This run uses the IHP SG13G2 PDK with a modified .lib file. The gates' delay, capacitance and power values were changed, so the results differ from those of the original IHP SG13G2. The other PDK files (.lef, .gds, wire RC) are unchanged.

[config.mk]
export PLATFORM = ihp-sg13g2
export DESIGN_NAME = output_display
export DESIGN_NICKNAME = d
export VERILOG_FILES = /design/src/rtl/display_pkg.sv /design/src/rtl/seg7_decoder.sv /design/src/rtl/output_display.sv
export SDC_FILE = /design/constraint.sdc
export NUM_CORES = 1
export LEC_CHECK = 0
export BUFFER_PORTS_ARGS = -buffer_cell sg13g2_buf_2
export CORE_ASPECT_RATIO = 0.75
export CORE_MARGIN = 20
export CORE_UTILIZATION = 24
export CTS_CLUSTER_SIZE = 6
export DETAILED_ROUTE_END_ITERATION = 7
export GPL_TIMING_DRIVEN = 0
export LIB_FILES = /design/modified/sg13g2_stdcell_typ_1p20V_25C.lib
export RECOVER_POWER = 100
export REMOVE_ABC_BUFFERS = 1
export SLEW_MARGIN = 10
export SYNTH_ARGS = -nofsm -noshare
export SYNTH_HDL_FRONTEND = slang
export SYNTH_HIERARCHICAL = 1
export SYNTH_SLANG_ARGS = --single-unit
[constraint.sdc]
create_clock -name i_CLOCK -period 4.3 [get_ports i_CLOCK]
set_input_delay 0.86 -clock i_CLOCK [delete_from_list [all_inputs] [get_ports i_CLOCK]]
set_output_delay 0.86 -clock i_CLOCK [all_outputs]
set_load 0.01 [all_outputs]
[src/rtl/display_pkg.sv]
// Shared constants for the output display: controller states, BCD sizing
// and the common-cathode segment patterns (bit0=a .. bit6=g, bit7=dp).
package display_pkg;

  typedef enum logic [1:0] {
    IDLE    = 2'd0,
    CONVERT = 2'd1,
    COMMIT  = 2'd2
  } state_t;

  localparam int unsigned BCD_DIGITS      = 3;
  localparam int unsigned BCD_WIDTH       = 4 * BCD_DIGITS;
  localparam int unsigned CONV_ITERATIONS = 8;

  localparam logic [3:0] CODE_MINUS = 4'hA;
  localparam logic [3:0] CODE_BLANK = 4'hF;

  localparam logic [7:0] SEG_0     = 8'h3F;
  localparam logic [7:0] SEG_1     = 8'h06;
  localparam logic [7:0] SEG_2     = 8'h5B;
  localparam logic [7:0] SEG_3     = 8'h4F;
  localparam logic [7:0] SEG_4     = 8'h66;
  localparam logic [7:0] SEG_5     = 8'h6D;
  localparam logic [7:0] SEG_6     = 8'h7D;
  localparam logic [7:0] SEG_7     = 8'h07;
  localparam logic [7:0] SEG_8     = 8'h7F;
  localparam logic [7:0] SEG_9     = 8'h6F;
  localparam logic [7:0] SEG_MINUS = 8'h40;
  localparam logic [7:0] SEG_BLANK = 8'h00;

endpackage

[src/rtl/seg7_decoder.sv]
// Combinational map from a digit code (0-9, 0xA minus, anything else blank)
// to active-high segment bits; the decimal point is never lit.
module seg7_decoder
  import display_pkg::*;
(
  input  logic [3:0] code,
  output logic [7:0] segments
);

  always_comb begin
    segments = SEG_BLANK;
    case (code)
      4'h0:       segments = SEG_0;
      4'h1:       segments = SEG_1;
      4'h2:       segments = SEG_2;
      4'h3:       segments = SEG_3;
      4'h4:       segments = SEG_4;
      4'h5:       segments = SEG_5;
      4'h6:       segments = SEG_6;
      4'h7:       segments = SEG_7;
      4'h8:       segments = SEG_8;
      4'h9:       segments = SEG_9;
      CODE_MINUS: segments = SEG_MINUS;
      default:    segments = SEG_BLANK;
    endcase
  end

endmodule

[src/rtl/output_display.sv]
// OUT register with sequential double-dabble conversion and a 4-digit
// multiplexed common-cathode 7-segment scan driver.
module output_display
  import display_pkg::*;
#(
  parameter int unsigned DATA_WIDTH  = 8,
  parameter int unsigned REFRESH_DIV = 1024
) (
  input  logic                  i_CLOCK,
  input  logic                  i_CLEAR_n,
  input  logic                  i_OUT_IN,
  input  logic [DATA_WIDTH-1:0] i_BUS_DATA,
  input  logic                  i_SIGNED,
  output logic [DATA_WIDTH-1:0] o_VALUE,
  output logic                  o_BUSY,
  output logic [3:0]            o_DIGIT_EN,
  output logic [7:0]            o_SEGMENTS
);

  localparam int unsigned SHIFT_W = BCD_WIDTH + DATA_WIDTH;
  localparam int unsigned CNT_W   = $clog2(REFRESH_DIV);
  localparam int unsigned ITER_W  = $clog2(CONV_ITERATIONS) + 1;

  state_t              state;
  logic                neg;
  logic [SHIFT_W-1:0]  shift;
  logic [SHIFT_W-1:0]  dd_adj;
  logic [SHIFT_W-1:0]  dd_next;
  logic [ITER_W-1:0]   iter;
  logic [3:0]          disp [4];

  logic                  load_neg;
  logic [DATA_WIDTH-1:0] load_mag;
  logic [3:0]            hundreds;
  logic [3:0]            tens;
  logic [3:0]            ones;

  logic [CNT_W-1:0] scan_cnt;
  logic [1:0]       digit_idx;
  logic [3:0]       mux_code;
  logic [7:0]       dec_seg;

  assign load_neg = i_SIGNED & i_BUS_DATA[DATA_WIDTH-1];
  assign load_mag = load_neg ? (~i_BUS_DATA + DATA_WIDTH'(1)) : i_BUS_DATA;

  assign hundreds = shift[SHIFT_W-1 -: 4];
  assign tens     = shift[SHIFT_W-5 -: 4];
  assign ones     = shift[SHIFT_W-9 -: 4];

  // One double-dabble step: correct every BCD nibble >= 5, then shift left.
  always_comb begin
    dd_adj = shift;
    for (int unsigned n = 0; n < BCD_DIGITS; n++) begin
      if (dd_adj[DATA_WIDTH + 4*n +: 4] >= 4'd5)
        dd_adj[DATA_WIDTH + 4*n +: 4] = dd_adj[DATA_WIDTH + 4*n +: 4] + 4'd3;
    end
    dd_next = {dd_adj[SHIFT_W-2:0], 1'b0};
  end

  // The display registers only change at COMMIT, so a reload mid-conversion
  // never exposes partial BCD results.
  always_ff @(posedge i_CLOCK) begin
    if (!i_CLEAR_n) begin
      state   <= IDLE;
      o_VALUE <= '0;
      o_BUSY  <= 1'b0;
      neg     <= 1'b0;
      shift   <= '0;
      iter    <= '0;
      disp[3] <= CODE_BLANK;
      disp[2] <= CODE_BLANK;
      disp[1] <= CODE_BLANK;
      disp[0] <= 4'h0;
    end else if (i_OUT_IN) begin
      o_VALUE <= i_BUS_DATA;
      neg     <= load_neg;
      shift   <= SHIFT_W'(load_mag);
      iter    <= '0;
      state   <= CONVERT;
      o_BUSY  <= 1'b1;
    end else begin
      case (state)
        CONVERT: begin
          shift <= dd_next;
          iter  <= iter + ITER_W'(1);
          if (iter == ITER_W'(CONV_ITERATIONS - 1))
            state <= COMMIT;
        end
        COMMIT: begin
          disp[3] <= neg ? CODE_MINUS : CODE_BLANK;
          disp[2] <= (hundreds == 4'h0) ? CODE_BLANK : hundreds;
          disp[1] <= (hundreds == 4'h0 && tens == 4'h0) ? CODE_BLANK : tens;
          disp[0] <= ones;
          state   <= IDLE;
          o_BUSY  <= 1'b0;
        end
        default: ;
      endcase
    end
  end

  assign mux_code = disp[digit_idx];

  seg7_decoder u_seg7_decoder (
    .code     (mux_code),
    .segments (dec_seg)
  );

  always_ff @(posedge i_CLOCK) begin
    if (!i_CLEAR_n) begin
      scan_cnt   <= '0;
      digit_idx  <= 2'd0;
      o_DIGIT_EN <= 4'b0001;
      o_SEGMENTS <= SEG_0;
    end else begin
      o_DIGIT_EN <= 4'b0001 << digit_idx;
      o_SEGMENTS <= dec_seg;
      if (scan_cnt == CNT_W'(REFRESH_DIV - 1)) begin
        scan_cnt  <= '0;
        digit_idx <= digit_idx + 2'd1;
      end else begin
        scan_cnt <= scan_cnt + CNT_W'(1);
      end
    end
  end

endmodule

[ihp-sg13g2_excerpts/config.mk]
# Excerpt of ihp-sg13g2/config.mk
# A value set with ?= is a default, which the design's own settings replace.
export DONT_USE_CELLS += \
sg13g2_lgcp_1 \
sg13g2_sighold \
sg13g2_slgcp_1 \
sg13g2_dfrbp_2
export MIN_ROUTING_LAYER    ?= Metal2
export MAX_ROUTING_LAYER    ?= Metal5
[ihp-sg13g2_excerpts/tech.lef]
# Excerpt of ihp-sg13g2/lef/sg13g2_tech.lef
LAYER Metal1
  TYPE ROUTING ;
  DIRECTION HORIZONTAL ;
  PITCH 0.42 ;
  WIDTH 0.16 ;
END Metal1
LAYER Metal2
  TYPE ROUTING ;
  DIRECTION VERTICAL ;
  PITCH 0.48 ;
  WIDTH 0.20 ;
END Metal2
LAYER Metal3
  TYPE ROUTING ;
  DIRECTION HORIZONTAL ;
  PITCH 0.42 ;
  WIDTH 0.20 ;
END Metal3
LAYER Metal4
  TYPE ROUTING ;
  DIRECTION VERTICAL ;
  PITCH 0.48 ;
  WIDTH 0.20 ;
END Metal4
LAYER Metal5
  TYPE ROUTING ;
  DIRECTION HORIZONTAL ;
  PITCH 0.42 ;
  WIDTH 0.20 ;
END Metal5
# Excerpt of ihp-sg13g2/lef/sg13g2_stdcell.lef
SITE CoreSite
  CLASS CORE ;
  SIZE 0.48 BY 3.78 ;
END CoreSite
[ihp-sg13g2_excerpts/setRC.tcl]
# Excerpt of ihp-sg13g2/setRC.tcl
# Resistance in kohm and capacitance in pF, per um of wire. Final timing uses extracted values instead.
set_layer_rc -layer Metal2 -resistance 2.53519E-03 -capacitance 1.69121E-04
set_layer_rc -layer Metal3 -resistance 1.54329E-03 -capacitance 1.82832E-04
set_layer_rc -layer Metal4 -resistance 6.31424E-04 -capacitance 1.66454E-04
set_layer_rc -layer Metal5 -resistance 6.84051E-04 -capacitance 8.57431E-05
set_wire_rc -signal -resistance 2.07259E-03 -capacitance 1.73072E-04
set_wire_rc -clock -resistance 2.48603E-03 -capacitance 1.44812E-04
[ihp-sg13g2_excerpts/modified/cells.lib]
/* modified .lib: these are not the original PDK's values */
/* Excerpt of the modified library that the flow read. Cells: for some kinds of gate, the type with
   the most total area after synthesis (run 1). It also covers part of the worst setup path after
   synthesis (run 1). Some of that path's arcs have their delay table, with only the index points
   near the path's slews and loads. Where several tables fit an arc's edges, the slowest sets its
   delay; tables that set no delay on this path are left out. Further tables are examples, with
   their first few index points only. Other cells, attributes and tables are omitted. */
/* /design/modified/sg13g2_stdcell_typ_1p20V_25C.lib (modified) */
library (sg13g2_stdcell_typ_1p20V_25C) {
  delay_model : table_lookup;
  capacitive_load_unit (1,pf);
  leakage_power_unit : "1pW";
  time_unit : "1ns";
  voltage_unit : "1V";
  input_threshold_pct_fall : 50;
  input_threshold_pct_rise : 50;
  nom_voltage : 1.2;
  output_threshold_pct_fall : 50;
  output_threshold_pct_rise : 50;
  slew_lower_threshold_pct_fall : 20;
  slew_lower_threshold_pct_rise : 20;
  slew_upper_threshold_pct_fall : 80;
  slew_upper_threshold_pct_rise : 80;
  power_lut_template (POWER_7x7ds1) {
    variable_1 : input_transition_time;
    variable_2 : total_output_net_capacitance;
  }
  lu_table_template (TIMING_DELAY_7x7ds1) {
    variable_1 : input_net_transition;
    variable_2 : total_output_net_capacitance;
  }
  power_lut_template (passive_POWER_7x1ds1) {
    variable_1 : input_transition_time;
  }
  cell (sg13g2_a21oi_1) {
    area : 9.072;
    cell_leakage_power : 286.192;
    pin (Y) {
      direction : "output";
      function : "!((A1*A2)+B1)";
      internal_power () {
        related_pin : "B1";
        rise_power (POWER_7x7ds1) {
          index_1 ("0.0186, 0.0966, 0.174");
          index_2 ("0.001, 0.0234, 0.039");
          values ( \
            "0.00268983, 0.00322651, 0.003177", \
            "0.00261853, 0.00292801, 0.00298562", \
            "0.00280324, 0.0028362, 0.00290756" \
          );
        }
      }
    }
    pin (A1) {
      direction : "input";
      capacitance : 0.0029235;
    }
    pin (A2) {
      direction : "input";
      capacitance : 0.00295801;
    }
    pin (B1) {
      direction : "input";
      capacitance : 0.00279194;
    }
  }
  cell (sg13g2_a22oi_1) {
    area : 10.8486;
    pin (Y) {
      direction : "output";
      function : "!((A1*A2)+(B1*B2))";
      timing () {
        related_pin : "A2";
        timing_sense : negative_unate;
        timing_type : combinational;
        when : "(A1 * B1)";
        cell_fall (TIMING_DELAY_7x7ds1) {
          index_1 ("0.0186, 0.0966, 0.174");
          index_2 ("0.001, 0.0234, 0.039");
          values ( \
            "0.0561235, 0.166288, 0.240765", \
            "0.0911425, 0.209593, 0.284536", \
            "0.114967, 0.247479, 0.325163" \
          );
        }
      }
    }
    pin (A1) {
      direction : "input";
      capacitance : 0.0030105;
    }
    pin (A2) {
      direction : "input";
      capacitance : 0.00300282;
    }
    pin (B1) {
      direction : "input";
      capacitance : 0.00294673;
    }
    pin (B2) {
      direction : "input";
      capacitance : 0.00292493;
    }
  }
  cell (sg13g2_and2_1) {
    area : 9.072;
    cell_leakage_power : 231.185;
    pin (X) {
      direction : "output";
      function : "(A*B)";
      timing () {
        related_pin : "A";
        timing_sense : positive_unate;
        timing_type : combinational;
        cell_rise (TIMING_DELAY_7x7ds1) {
          index_1 ("0.0186, 0.0966, 0.174");
          index_2 ("0.001, 0.0234");
          values ( \
            "0.0689494, 0.140485", \
            "0.102427, 0.174975", \
            "0.124395, 0.197803" \
          );
        }
      }
    }
    pin (A) {
      direction : "input";
      capacitance : 0.00269511;
    }
    pin (B) {
      direction : "input";
      capacitance : 0.00268829;
    }
  }
  cell (sg13g2_buf_8) {
    area : 23.5872;
    cell_leakage_power : 1634.75;
    pin (X) {
      direction : "output";
      function : "A";
      timing () {
        related_pin : "A";
        timing_sense : positive_unate;
        timing_type : combinational;
        cell_fall (TIMING_DELAY_7x7ds1) {
          index_1 ("0.0186, 0.0966");
          index_2 ("0.001, 0.1872");
          values ( \
            "0.109691, 0.223736", \
            "0.174345, 0.290495" \
          );
        }
      }
    }
    pin (A) {
      direction : "input";
      capacitance : 0.0093367;
    }
  }
  cell (sg13g2_dfrbpq_1) {
    area : 48.9888;
    cell_leakage_power : 975.086;
    pin (Q) {
      direction : "output";
      function : "IQ";
      timing () {
        related_pin : "CLK";
        timing_sense : non_unate;
        timing_type : rising_edge;
        cell_rise (TIMING_DELAY_7x7ds1) {
          index_1 ("0.0186, 0.0966, 0.174");
          index_2 ("0.001, 0.0234, 0.039");
          values ( \
            "0.281362, 0.398801, 0.47677", \
            "0.348989, 0.467464, 0.545641", \
            "0.395194, 0.51345, 0.591608" \
          );
        }
      }
    }
    pin (CLK) {
      direction : "input";
      capacitance : 0.00282507;
      internal_power () {
        rise_power (passive_POWER_7x1ds1) {
          index_1 ("0.0186, 0.0966");
          values ( \
            "0.00994212, 0.00959445" \
          );
        }
      }
    }
    pin (D) {
      direction : "input";
      capacitance : 0.00144801;
    }
    pin (RESET_B) {
      direction : "input";
      capacitance : 0.00518839;
    }
    ff (IQ,IQN) {
      clear : "RESET_B'";
      clocked_on : "CLK";
      next_state : "D";
    }
  }
  cell (sg13g2_inv_1) {
    area : 5.4432;
    cell_leakage_power : 175.149;
    pin (Y) {
      direction : "output";
      function : "!(A)";
      timing () {
        related_pin : "A";
        timing_sense : negative_unate;
        timing_type : combinational;
        cell_rise (TIMING_DELAY_7x7ds1) {
          index_1 ("0.0186, 0.0966, 0.174");
          index_2 ("0.001, 0.0234");
          values ( \
            "0.0363995, 0.150268", \
            "0.0705051, 0.225461", \
            "0.087543, 0.285023" \
          );
        }
      }
    }
    pin (A) {
      direction : "input";
      capacitance : 0.00260938;
    }
  }
  cell (sg13g2_mux2_1) {
    area : 18.144;
    cell_leakage_power : 347.338;
    pin (X) {
      direction : "output";
      function : "(!S*A0)+(S*A1)";
      timing () {
        related_pin : "A0";
        timing_sense : positive_unate;
        timing_type : combinational;
        cell_rise (TIMING_DELAY_7x7ds1) {
          index_1 ("0.0186, 0.0966, 0.174");
          index_2 ("0.001, 0.0234, 0.039");
          values ( \
            "0.100314, 0.189982, 0.246345", \
            "0.145406, 0.235497, 0.291982", \
            "0.176091, 0.267316, 0.323983" \
          );
        }
      }
    }
    pin (A0) {
      direction : "input";
      capacitance : 0.00358691;
    }
    pin (A1) {
      direction : "input";
      capacitance : 0.00372115;
    }
    pin (S) {
      direction : "input";
      capacitance : 0.0065149;
    }
  }
  cell (sg13g2_nand2_1) {
    area : 7.2576;
    cell_leakage_power : 143.805;
    pin (Y) {
      direction : "output";
      function : "!(A*B)";
    }
    pin (A) {
      direction : "input";
      capacitance : 0.00259734;
    }
    pin (B) {
      direction : "input";
      capacitance : 0.00268031;
    }
  }
  cell (sg13g2_nand2b_1) {
    area : 9.072;
    pin (Y) {
      direction : "output";
      function : "!(!A_N*B)";
      timing () {
        related_pin : "A_N";
        timing_sense : positive_unate;
        timing_type : combinational;
        cell_fall (TIMING_DELAY_7x7ds1) {
          index_1 ("0.0186, 0.0966");
          index_2 ("0.001, 0.0234, 0.039");
          values ( \
            "0.0682888, 0.172968, 0.242814", \
            "0.103395, 0.208721, 0.278735" \
          );
        }
      }
    }
    pin (A_N) {
      direction : "input";
      capacitance : 0.00201796;
    }
    pin (B) {
      direction : "input";
      capacitance : 0.00272283;
    }
  }
  cell (sg13g2_nor2_1) {
    area : 7.2576;
    cell_leakage_power : 224.723;
    pin (Y) {
      direction : "output";
      function : "!(A+B)";
      internal_power () {
        related_pin : "B";
        rise_power (POWER_7x7ds1) {
          index_1 ("0.0186, 0.0966, 0.174");
          index_2 ("0.001, 0.0234");
          values ( \
            "0.00328496, 0.00389937", \
            "0.00316228, 0.00352688", \
            "0.00338889, 0.00349435" \
          );
        }
      }
    }
    pin (A) {
      direction : "input";
      capacitance : 0.00282783;
    }
    pin (B) {
      direction : "input";
      capacitance : 0.00271473;
    }
  }
  cell (sg13g2_nor2_2) {
    area : 10.8864;
    pin (Y) {
      direction : "output";
      function : "!(A+B)";
      timing () {
        related_pin : "B";
        timing_sense : negative_unate;
        timing_type : combinational;
        cell_rise (TIMING_DELAY_7x7ds1) {
          index_1 ("0.0186, 0.0966");
          index_2 ("0.001, 0.0234, 0.039");
          values ( \
            "0.0506293, 0.161887, 0.236309", \
            "0.0840834, 0.217184, 0.293278" \
          );
        }
      }
    }
    pin (A) {
      direction : "input";
      capacitance : 0.00539709;
    }
    pin (B) {
      direction : "input";
      capacitance : 0.00521202;
    }
  }
  cell (sg13g2_o21ai_1) {
    area : 9.072;
    cell_leakage_power : 184.894;
    pin (Y) {
      direction : "output";
      function : "!((A1+A2)*B1)";
      timing () {
        related_pin : "A1";
        timing_sense : negative_unate;
        timing_type : combinational;
        cell_rise (TIMING_DELAY_7x7ds1) {
          index_1 ("0.0186, 0.0966, 0.174");
          index_2 ("0.001, 0.0234");
          values ( \
            "0.0975886, 0.326495", \
            "0.139209, 0.373807", \
            "0.166271, 0.414297" \
          );
        }
      }
    }
    pin (A1) {
      direction : "input";
      capacitance : 0.00384357;
    }
    pin (A2) {
      direction : "input";
      capacitance : 0.00380828;
    }
    pin (B1) {
      direction : "input";
      capacitance : 0.00365898;
    }
  }
  cell (sg13g2_or2_1) {
    area : 9.072;
    cell_leakage_power : 240.131;
    pin (X) {
      direction : "output";
      function : "(A+B)";
      timing () {
        related_pin : "A";
        timing_sense : positive_unate;
        timing_type : combinational;
        cell_fall (TIMING_DELAY_7x7ds1) {
          index_1 ("0.0186, 0.0966, 0.174");
          index_2 ("0.001, 0.0234");
          values ( \
            "0.147438, 0.250228", \
            "0.19412, 0.298217", \
            "0.226726, 0.333499" \
          );
        }
      }
    }
    pin (A) {
      direction : "input";
      capacitance : 0.00241938;
    }
    pin (B) {
      direction : "input";
      capacitance : 0.00225118;
    }
  }
  cell (sg13g2_tiehi) {
    area : 7.2576;
    cell_leakage_power : 166.65;
    pin (L_HI) {
      direction : "output";
      function : "1";
    }
  }
  cell (sg13g2_xor2_1) {
    area : 14.5152;
    cell_leakage_power : 238.414;
    pin (X) {
      direction : "output";
      function : "(A^B)";
      timing () {
        related_pin : "A";
        timing_sense : non_unate;
        timing_type : combinational;
        cell_rise (TIMING_DELAY_7x7ds1) {
          index_1 ("0.0186, 0.0966");
          index_2 ("0.001, 0.0234");
          values ( \
            "0.0704714, 0.2288", \
            "0.104808, 0.26852" \
          );
        }
      }
    }
    pin (A) {
      direction : "input";
      capacitance : 0.00700923;
    }
    pin (B) {
      direction : "input";
      capacitance : 0.00626544;
    }
  }
}
Results with the modified .lib:
After elaboration in Yosys (flattened, before gate mapping)

Memories as Yosys holds them, arrays and structs flattened. A register that Yosys moved wholly into a read port is not among the register bits.
Cells that the tools add are included.

Flip-flop bits (word level): 60
Bits in read-only memories: 112
Bits of input ports: 12
Logic and storage cells: 75
Memories: 2
Output and inout bits: 21
Memory bits (writable): 16

Magnitude comparators: 3
Multiplexer cells: 25
$add $sub $neg: 7
Bitwise gates (word level): 7
Equal/unequal tests: 6
Reductions and logical operators: 12
Shift operators: 1

Memory list:

| name             | depth | width | read ports | clocked after Yosys merged registers in | wr ports | line                 | text |
|---|---|---|---|---|---|---|---|
| (name not given) | 16    | 7     | 1          | 1                                       | 0        | seg7_decoder.sv:12   | `case (code)` |
| disp             | 4     | 4     | 1          | 1                                       | 4        | output_display.sv:30 | `logic [3:0] disp [4];` |

Operators by type and width:

| kind                  | number |
|---|---|
| $mux 4                | 8 |
| $mux 8                | 3 |
| $ge 4x3->1 const B    | 3 |
| $add 10x1->10 const B | 1 |
| $eq 10x10->1 const B  | 1 |
| $add 4x2->4 const B   | 2 |
| $add 8x1->8 const B   | 1 |
| $logic_not 4->1       | 2 |
| $mux 1                | 8 |
| $not 8->8             | 1 |
| $mux 2                | 3 |
| $mux 3                | 2 |
| $reduce_bool 2->1     | 3 |
| $add 4x1->4 const B   | 1 |
| $eq 4x3->1 const B    | 1 |
| $or 1x1->1            | 4 |
| $pmux 2 s2            | 1 |
| $reduce_and 2->1      | 2 |
| $reduce_or 2->1       | 2 |
| $shl 1x2->4 const A   | 1 |
| $add 3x2->3 const B   | 1 |
| $ne 3x3->1 const B    | 1 |
| $reduce_bool 3->1     | 1 |
| $add 2x1->2 const B   | 1 |
| 7 further kinds       | 7 |

Depth between registers and ports, before layout

Gate-level depths: netlist (run 1).

Depth in word-level cells: 6
Gate-level depth with buffers: 8
Mapped depth without buffers: 7

Cells and area by module

The synthesis (run 1) kept the hierarchy.

Modules (own cells, without submodules):

| module         | instances | cells each | area an instance (µm²) | seq. area each (µm²) |
|---|---|---|---|---|
| output_display | 1         | 354        | 6393.6                 | 3674.2 |
| seg7_decoder   | 1         | 26         | 224.9                  | 0.0 |

Least setup slack after synthesis (run 1)

Ideal clock, no wire load.

Kind: input -> register
From: in i_OUT_IN
To: mem disp[1][2]
Path buffers: 3
Required time: 4064 ps
Arrival: 1773 ps
Slack: 2292 ps
Cell stages on the path: 7
Library setup time: 236 ps
Cells stage by stage: buf_4 nand2b_1 or2_1 buf_4 buf_8 nor2_2 a22oi_1

RTL lines:

| what            | line                 | text |
|---|---|---|
| start, declared | output_display.sv:11 | `input logic i_OUT_IN,` |
| end, declared   | output_display.sv:30 |  |

Cells and area after synthesis (run 1), for the excerpt's cell types

Instances and area:

| library cell                  | number | area (µm²) |
|---|---|---|
| dfrbpq_1                      | 75     | 3674.2 |
| nor2_1                        | 47     | 341.1 |
| a21oi_1                       | 37     | 335.7 |
| o21ai_1                       | 35     | 317.5 |
| nand2_1                       | 32     | 232.2 |
| xor2_1                        | 15     | 217.7 |
| a22oi_1                       | 12     | 130.2 |
| mux2_1                        | 7      | 127.0 |
| nand2b_1                      | 12     | 108.9 |
| inv_1                         | 18     | 98.0 |
| buf_8                         | 3      | 70.8 |
| and2_1                        | 5      | 45.4 |
| nor2_2                        | 3      | 32.7 |
| or2_1                         | 2      | 18.1 |
| tiehi                         | 1      | 7.3 |
| types not in the excerpt (19) | 76     | 861.8 |
| total                         | 380    | 6618.5 |

Slew, load and delay along the worst setup path after synthesis (run 1)

Ideal clock, no wire load.

Kind: input -> register
Arrival at the input port: 0.8600 ns

Arc by arc:

| library cell | timing arc | transitions  | slew at the input (ns) | load capacitance (pF) | arc delay (ns) |
|---|---|---|---|---|---|
| buf_4        | A to X     | fall to fall | 0.0000                 | 0.0252                | 0.1222 |
| nand2b_1     | A_N to Y   | fall to fall | 0.0582                 | 0.0077                | 0.1176 |
| or2_1        | A to X     | fall to fall | 0.0650                 | 0.0039                | 0.1885 |
| buf_4        | A to X     | fall to fall | 0.0496                 | 0.0238                | 0.1622 |
| buf_8        | A to X     | fall to fall | 0.0590                 | 0.0339                | 0.1635 |
| nor2_2       | B to Y     | fall to rise | 0.0512                 | 0.0030                | 0.0757 |
| a22oi_1      | A2 to Y    | rise to fall | 0.0731                 | 0.0015                | 0.0830 |

Arrival: 1.7726 ns
Required time: 4.0642 ns
Slack: 2.2916 ns

Results with the modified .lib:
==> impl_metrics.toml, run 1 <==
[synth]
syn-cell-area_um2 = 6620
synth_cell_type_count = 34
synth_cells = 380
ys_ff_latch = 75
synth_area_per_cell_um2 = 17.4
ys_seq_area_frac = 0.555
synth_warnings = 4

[final_layout]
diodes = 0
nets = 521
multi_input_area_um2 = 2590
final_cells = 512
fin_util = 0.304
area_growth_pct = 22.9
finalInstanceArea_um2 = 8140
layout_common_cells = "dfrbpq_1 (75), tiehi (75), nor2_1 (49)"
seqCellArea_um2 = 3670
drive_gt1_frac = 0.0684
final.fill_count = 1770

[grt]
antenna_found_initial = 0
grt_pass1_vias = 2899
gr-total-overflow = 0
grt_pass1_wl_mm = 17.0
grt_max_degree = 17
grt_use_total = 0.0343

[timing]
fin_setup_tns_ns = 0
fmax_ghz = 0.300
hold_slack_ns = 0.514
final_hold_viol_count = 0
slew_violations = 0
slew_headroom = 0.783
worst_slew_pin_slew_ns = 0.545
layout_worst_path_cycle_share = 0.776
drv_fanout = 1
rsz0062_at_grt = "false"
setup_violations = 0
fin_crit_ns = 3.34
setup_ws_ns = 0.965
clock_skew_ns = 0.0118

[drt]
ant_nets = 0
via_per_inst = 5.35
routedWlPerCell_um = 20.4
firstDrtPassIters = 4
drt_iter0_markers = 88
vias = 2738
wirelength_mm = 10.5
wl_metal4_um = 44
wl_metal2_mm = 4.88
remaining_drc_errors = 0
wl_metal3_mm = 5.53

[outcome]
outcome = "finished, violations left"
violations = "max-fanout violations"

[setup_path]
rrSetupSlack_ns = 2.04
crit_path_max_fanout = 8
r2r-end = "o_SEGMENTS[3]"
crit_arrival_ns = 3.67
rr_worst_depth = 7
critPathCaptureType = "register"
crit_path_start = "i_OUT_IN"
path_class = "in2reg"
start_kind = "primary input"
crit_required_ns = 4.63

[power_and_ir_drop]
p_int_mw = 1.60
irDropWorstVdd_uv = 3800
p_comb_frac = 0.037
switching_share = 0.153
p_clk_frac = 0.516
power.total_mw = 1.90
seqPwrFrac = 0.447
power_leakage_nw = 3380
switchingPower_mw = 0.290
powerDensity_nw_per_um2 = 233

[flow_run]
max-cap-violations = 0

[cts]
clk_latency_ns = 0.58
clock-sinks = 75
h-tree-depth = 4
cts_buffers = 17
cts_tree = "built"
clkTransAtPathRegs_ns = 0.06
ctsResizeCount = 0
cts_buffer_depth = 2
postCtsSetupBuffers = 0
cts_hold_buffers = 0
ctsRootBufferMaster = "buf_8"

[placement]
placed_area_um2 = 7390
io_buffer_count = 32
dp.cells = 490
routabilityCongestion = 0.500
pre_cts_slack_ns = 0.362
dpl.hpwl_mm = 7.89

[hold_path]
min_from = "o_VALUE[0]"
holdPathStages = 2
min_path_type = "reg2reg"
holdPathEnd = "o_VALUE[0]"

[die]
core_region_area_um2 = 26800
dieHeight_um = 184
fp.dieW_um = 232
rows = 37
nWellTaps = 0
ios = 33
dieArea_um2 = 42600
start_util = 0.247
## worst max path at each step
stage | to | slack [ns] | depth (start not counted)
CTS | disp[0][2] | 0.97 | 11
detailed placement | disp[0][2] | 0.36 | 11
global placement | shift[10] | 0.36 | 5
global route | disp[1][2] | 0.71 | 11
floorplan | shift[10] | 2.01 | 4
finish | disp[1][2] | 0.96 | 11
## registers in the layout, indices dropped and copies added (netlist names), named ones only
signal,cells
o_VALUE,8
digit_idx,2
neg,1
o_DIGIT_EN,4
state,2
shift,20
iter,4
disp,13
o_BUSY,1
scan_cnt,10
o_SEGMENTS,8
## cells in the mapped netlist (all sizes together)
library cell  count  area (µm²)
dfrbpq           75        3670
nor4              5        65.3
and4              3        43.5
nor2b             5        45.4
inv              18        98.0
mux4              2        76.2
or4               1        14.5
o21ai            35         318
a221oi            3        43.5
tielo             1        7.26
a22oi            12         130
buf              21         240
and2              5        45.4
xor2             15         218
nand2b           12         109
nand3b            1        12.7
or2               3        29.0
nor2             50         374
nand2            32         232
nand4             4        43.5
tiehi             1        7.26
mux2              7         127
xnor2             6        87.1
and3              1        12.7
a21oi            37         336
or3               1        12.7
nor3             10        90.7
nand3            14         127
## worst max-delay path, cell delays in order
cell      delay (ns)
buf_1           0.13
buf_1           0.35
buf_1           0.40
nand2b_1        0.15
buf_1           0.35
or2_1           0.26
buf_1           0.22
buf_1           0.31
buf_1           0.37
nor2_1          0.14
a22oi_1         0.12
## cell type report
| cell class | count | area share |
|---|---|---|
| clock buffer | 22 | 0.0977 |
| inverter | 18 | 0.0120 |
| multi-input combinational | 264 | 0.318 |
| sequential | 75 | 0.452 |
| tie | 76 | 0.0678 |
| timing repair buffer | 57 | 0.0531 |
## cells by family (layout without fill, tap and decap cells)
family | after synthesis | count (layout) | synth area share
and+or+nand+nor | 147 | 147 | 0.190
buffers and inverters | 39 | 97 | 0.0510
muxes | 9 | 9 | 0.0307
other | 2 | 76 | 0.00219
AOI/OAI and AO/OA | 87 | 87 | 0.125
xor gates and xnor gates | 21 | 21 | 0.0461
DFF | 75 | 75 | 0.555
## layer usage
metal,GRT usage,up-vias,share of wire
Metal5,0,-,0
Metal1,-,1546,-
Metal3,0.0681,8,0.53
Metal4,0,0,0.0042
Metal2,0.0687,1184,0.47
## power groups by stage
stage | clock network, mW | registers, mW | logic [mW]
final | 0.979 | 0.847 | 0.0694
after global routing | 1.03 | 0.848 | 0.0787
after detailed placement | 0 | 0.862 | 0.0706
after floorplan | 0 | 0.862 | 0.0422
after global placement | 0 | 0.862 | 0.0661
after CTS | 0.995 | 0.847 | 0.0708
(Power assumes the default switching activity.)
==> run 2: changes to the inputs <==
--- a/config.mk
+++ b/config.mk
@@ -5,6 +5,7 @@
 export SDC_FILE = /design/constraint.sdc
 export NUM_CORES = 1
 export LEC_CHECK = 0
+export ABC_AREA = 1
 export BUFFER_PORTS_ARGS = -buffer_cell sg13g2_buf_2
 export CORE_ASPECT_RATIO = 0.75
 export CORE_MARGIN = 20
==> constraint.sdc (replaced) <==
create_clock -name i_CLOCK -period 3.5 [get_ports i_CLOCK]
set_input_delay 0.7 -clock i_CLOCK [delete_from_list [all_inputs] [get_ports i_CLOCK]]
set_output_delay 0.7 -clock i_CLOCK [all_outputs]
set_load 0.01 [all_outputs]
Results with the modified .lib:
==> impl_metrics.toml, run 2 <==
[outcome]
outcome = "finished, violations left"
violations = "max-fanout violations"

[power_and_ir_drop]
power.total_mw = 2.33
irDropWorstVdd_uv = 10000
powerDensity_nw_per_um2 = 286
power_leakage_nw = 3360

[placement]
io_buffer_count = 32
dp.cells = 526
placed_area_um2 = 7420
dpl.hpwl_mm = 8.40
routabilityCongestion = 0.489

[final_layout]
fin_util = 0.305
drive_gt1_frac = 0.0876
nets = 557
final.fill_count = 1781
multi_input_area_um2 = 2290
seqCellArea_um2 = 3670
largest_reg_flops = 20
reg_top3 = "shift (20), disp (13), scan_cnt (10)"
area_growth_pct = 23.8
finalInstanceArea_um2 = 8150
top_register = "shift"
diodes = 0
layout_common_cells = "dfrbpq_1 (75), tiehi (75), nand2_1 (66)"
final_cells = 548

[grt]
gr-total-overflow = 0
grt_pass1_wl_mm = 17.3
grt_max_degree = 17
grt_pass1_vias = 2846
grt_use_total = 0.0361
antenna_found_initial = 0

[synth]
synth.area.top_cells = "dfrbpq_1 (56%), nand2_1 (7.1%), inv_1 (5.0%), a21oi_1 (5.0%), o21ai_1 (5.0%)"
synth_cells = 413
syn-cell-area_um2 = 6580
synth_cell_type_count = 33
synth_most_common_cell = "dfrbpq_1"
synth_top_area_share = 0.558
synth.top_cells.by_count = "dfrbpq_1 (75), nand2_1 (64), inv_1 (61)"
ys_ff_latch = 75
synth_area_per_cell_um2 = 15.9
yosys.area.top_type = "dfrbpq_1"
synth-main-ff-cell = "dfrbpq_1"
ys_seq_area_frac = 0.558
synth_warnings = 4

[die]
dieArea_um2 = 42400
fp.dieW_um = 231
ios = 33
core_region_area_um2 = 26700
dieHeight_um = 183
start_util = 0.246
rows = 37
nWellTaps = 0

[hold_path]
min_from = "i_BUS_DATA[0]"
holdPathEnd = "shift[0]"
min_path_type = "in2reg"
holdPathStages = 3

[drt]
via_per_inst = 5.01
vias = 2744
wl_metal3_mm = 4.95
wl_metal4_um = 134
highest_layer = "Metal4"
wirelength_mm = 10.7
remaining_drc_errors = 0
routedWlPerCell_um = 19.5
drt_iter0_markers = 118
firstDrtPassIters = 6
ant_nets = 0
wl_metal2_mm = 5.59

[timing]
rsz0062_at_grt = "false"
drv_fanout = 1
slew_violations = 0
fmax_ghz = 0.318
slew_headroom = 0.807
fin_crit_ns = 3.15
layout_worst_path_cycle_share = 0.899
worst_slew_pin_slew_ns = 0.484
setup_violations = 0
final_hold_viol_count = 0
clock_skew_ns = 0.00794

[cts]
cts_tree = "built"
cts_buffers = 17
cts_hold_buffers = 0
ctsResizeCount = 0
clkTransAtPathRegs_ns = 0.06
h-tree-depth = 4
cts_buffer_depth = 2
clk_latency_ns = 0.58
postCtsSetupBuffers = 0
clock-sinks = 75
ctsRootBufferMaster = "buf_8"

[setup_path]
crit_arrival_ns = 3.44
crit_required_ns = 3.79
start_kind = "primary input"
path_class = "in2reg"
regToRegStartpoint = "state[1]"
r2r-end = "shift[7]"
rr_worst_depth = 10
crit_path_max_fanout = 8
critPathCaptureType = "register"
rrSetupSlack_ns = 0.78
crit_path_start = "i_CLEAR_n"

[flow_run]
max-cap-violations = 0
-- run 2: critical path: stages --
cell and delay (ns):
buf_2 0.09, buf_1 0.35, buf_2 0.41, inv_4 0.08, buf_1 0.30, nor2_2 0.23, buf_2 0.34, inv_1 0.29
buf_1 0.38, nor3_1 0.27
-- run 2: stage by stage --
stage | TNS [ns] | hold slack, ns | worst slack [ns]
after floorplan | 0 | 0.442 | 1.26
after global placement | -1.29 | 0.479 | -0.198
after detailed placement | -6.63 | 0.489 | -0.637
after CTS | 0 | 0.439 | 0.00409
after global routing | 0 | 0.452 | 0.105
final | 0 | 0.471 | 0.352
-- run 2: per-layer routing --
layer,GRT usage,vias to the layer above
Metal3,0.0617,24
Metal5,0,-
Metal4,0,0
Metal1,-,1599
Metal2,0.0853,1121
-- run 2: worst max-delay path by stage --
stage	end	slack [ns]
6_report	shift[15]	0.35
5_1_grt	shift[15]	0.10
4_1_cts	shift[15]	0.004
3_5_place_dp	shift[15]	-0.64
3_3_place_gp	shift[13]	-0.20
2_1_floorplan	iter[3]	1.26
-- run 2: logic make-up (layout without fill, tap and decap cells) --
family / Yosys count / in the layout / synth area share
xor gates and xnor gates: 9 / 9 / 0.0199
and+or+nand+nor: 140 / 140 / 0.178
buffers and inverters: 86 / 147 / 0.0874
other: 2 / 76 / 0.00221
DFF: 75 / 75 / 0.558
AOI/OAI and AO/OA: 101 / 101 / 0.154
-- run 2: power breakdown --
group | switching (mW) | total [mW] | internal, mW
sequential | 0.00702 | 1.04 | 1.03
combinational | 0.0585 | 0.0901 | 0.0315
clock | 0.294 | 1.20 | 0.904
-- run 2: layout make-up --
cell class | instances | area share
sequential | 75 | 0.451
multi-input combinational | 250 | 0.282
clock buffer | 22 | 0.0976
tie | 76 | 0.0677
inverter | 72 | 0.0521
timing repair buffer | 53 | 0.0501
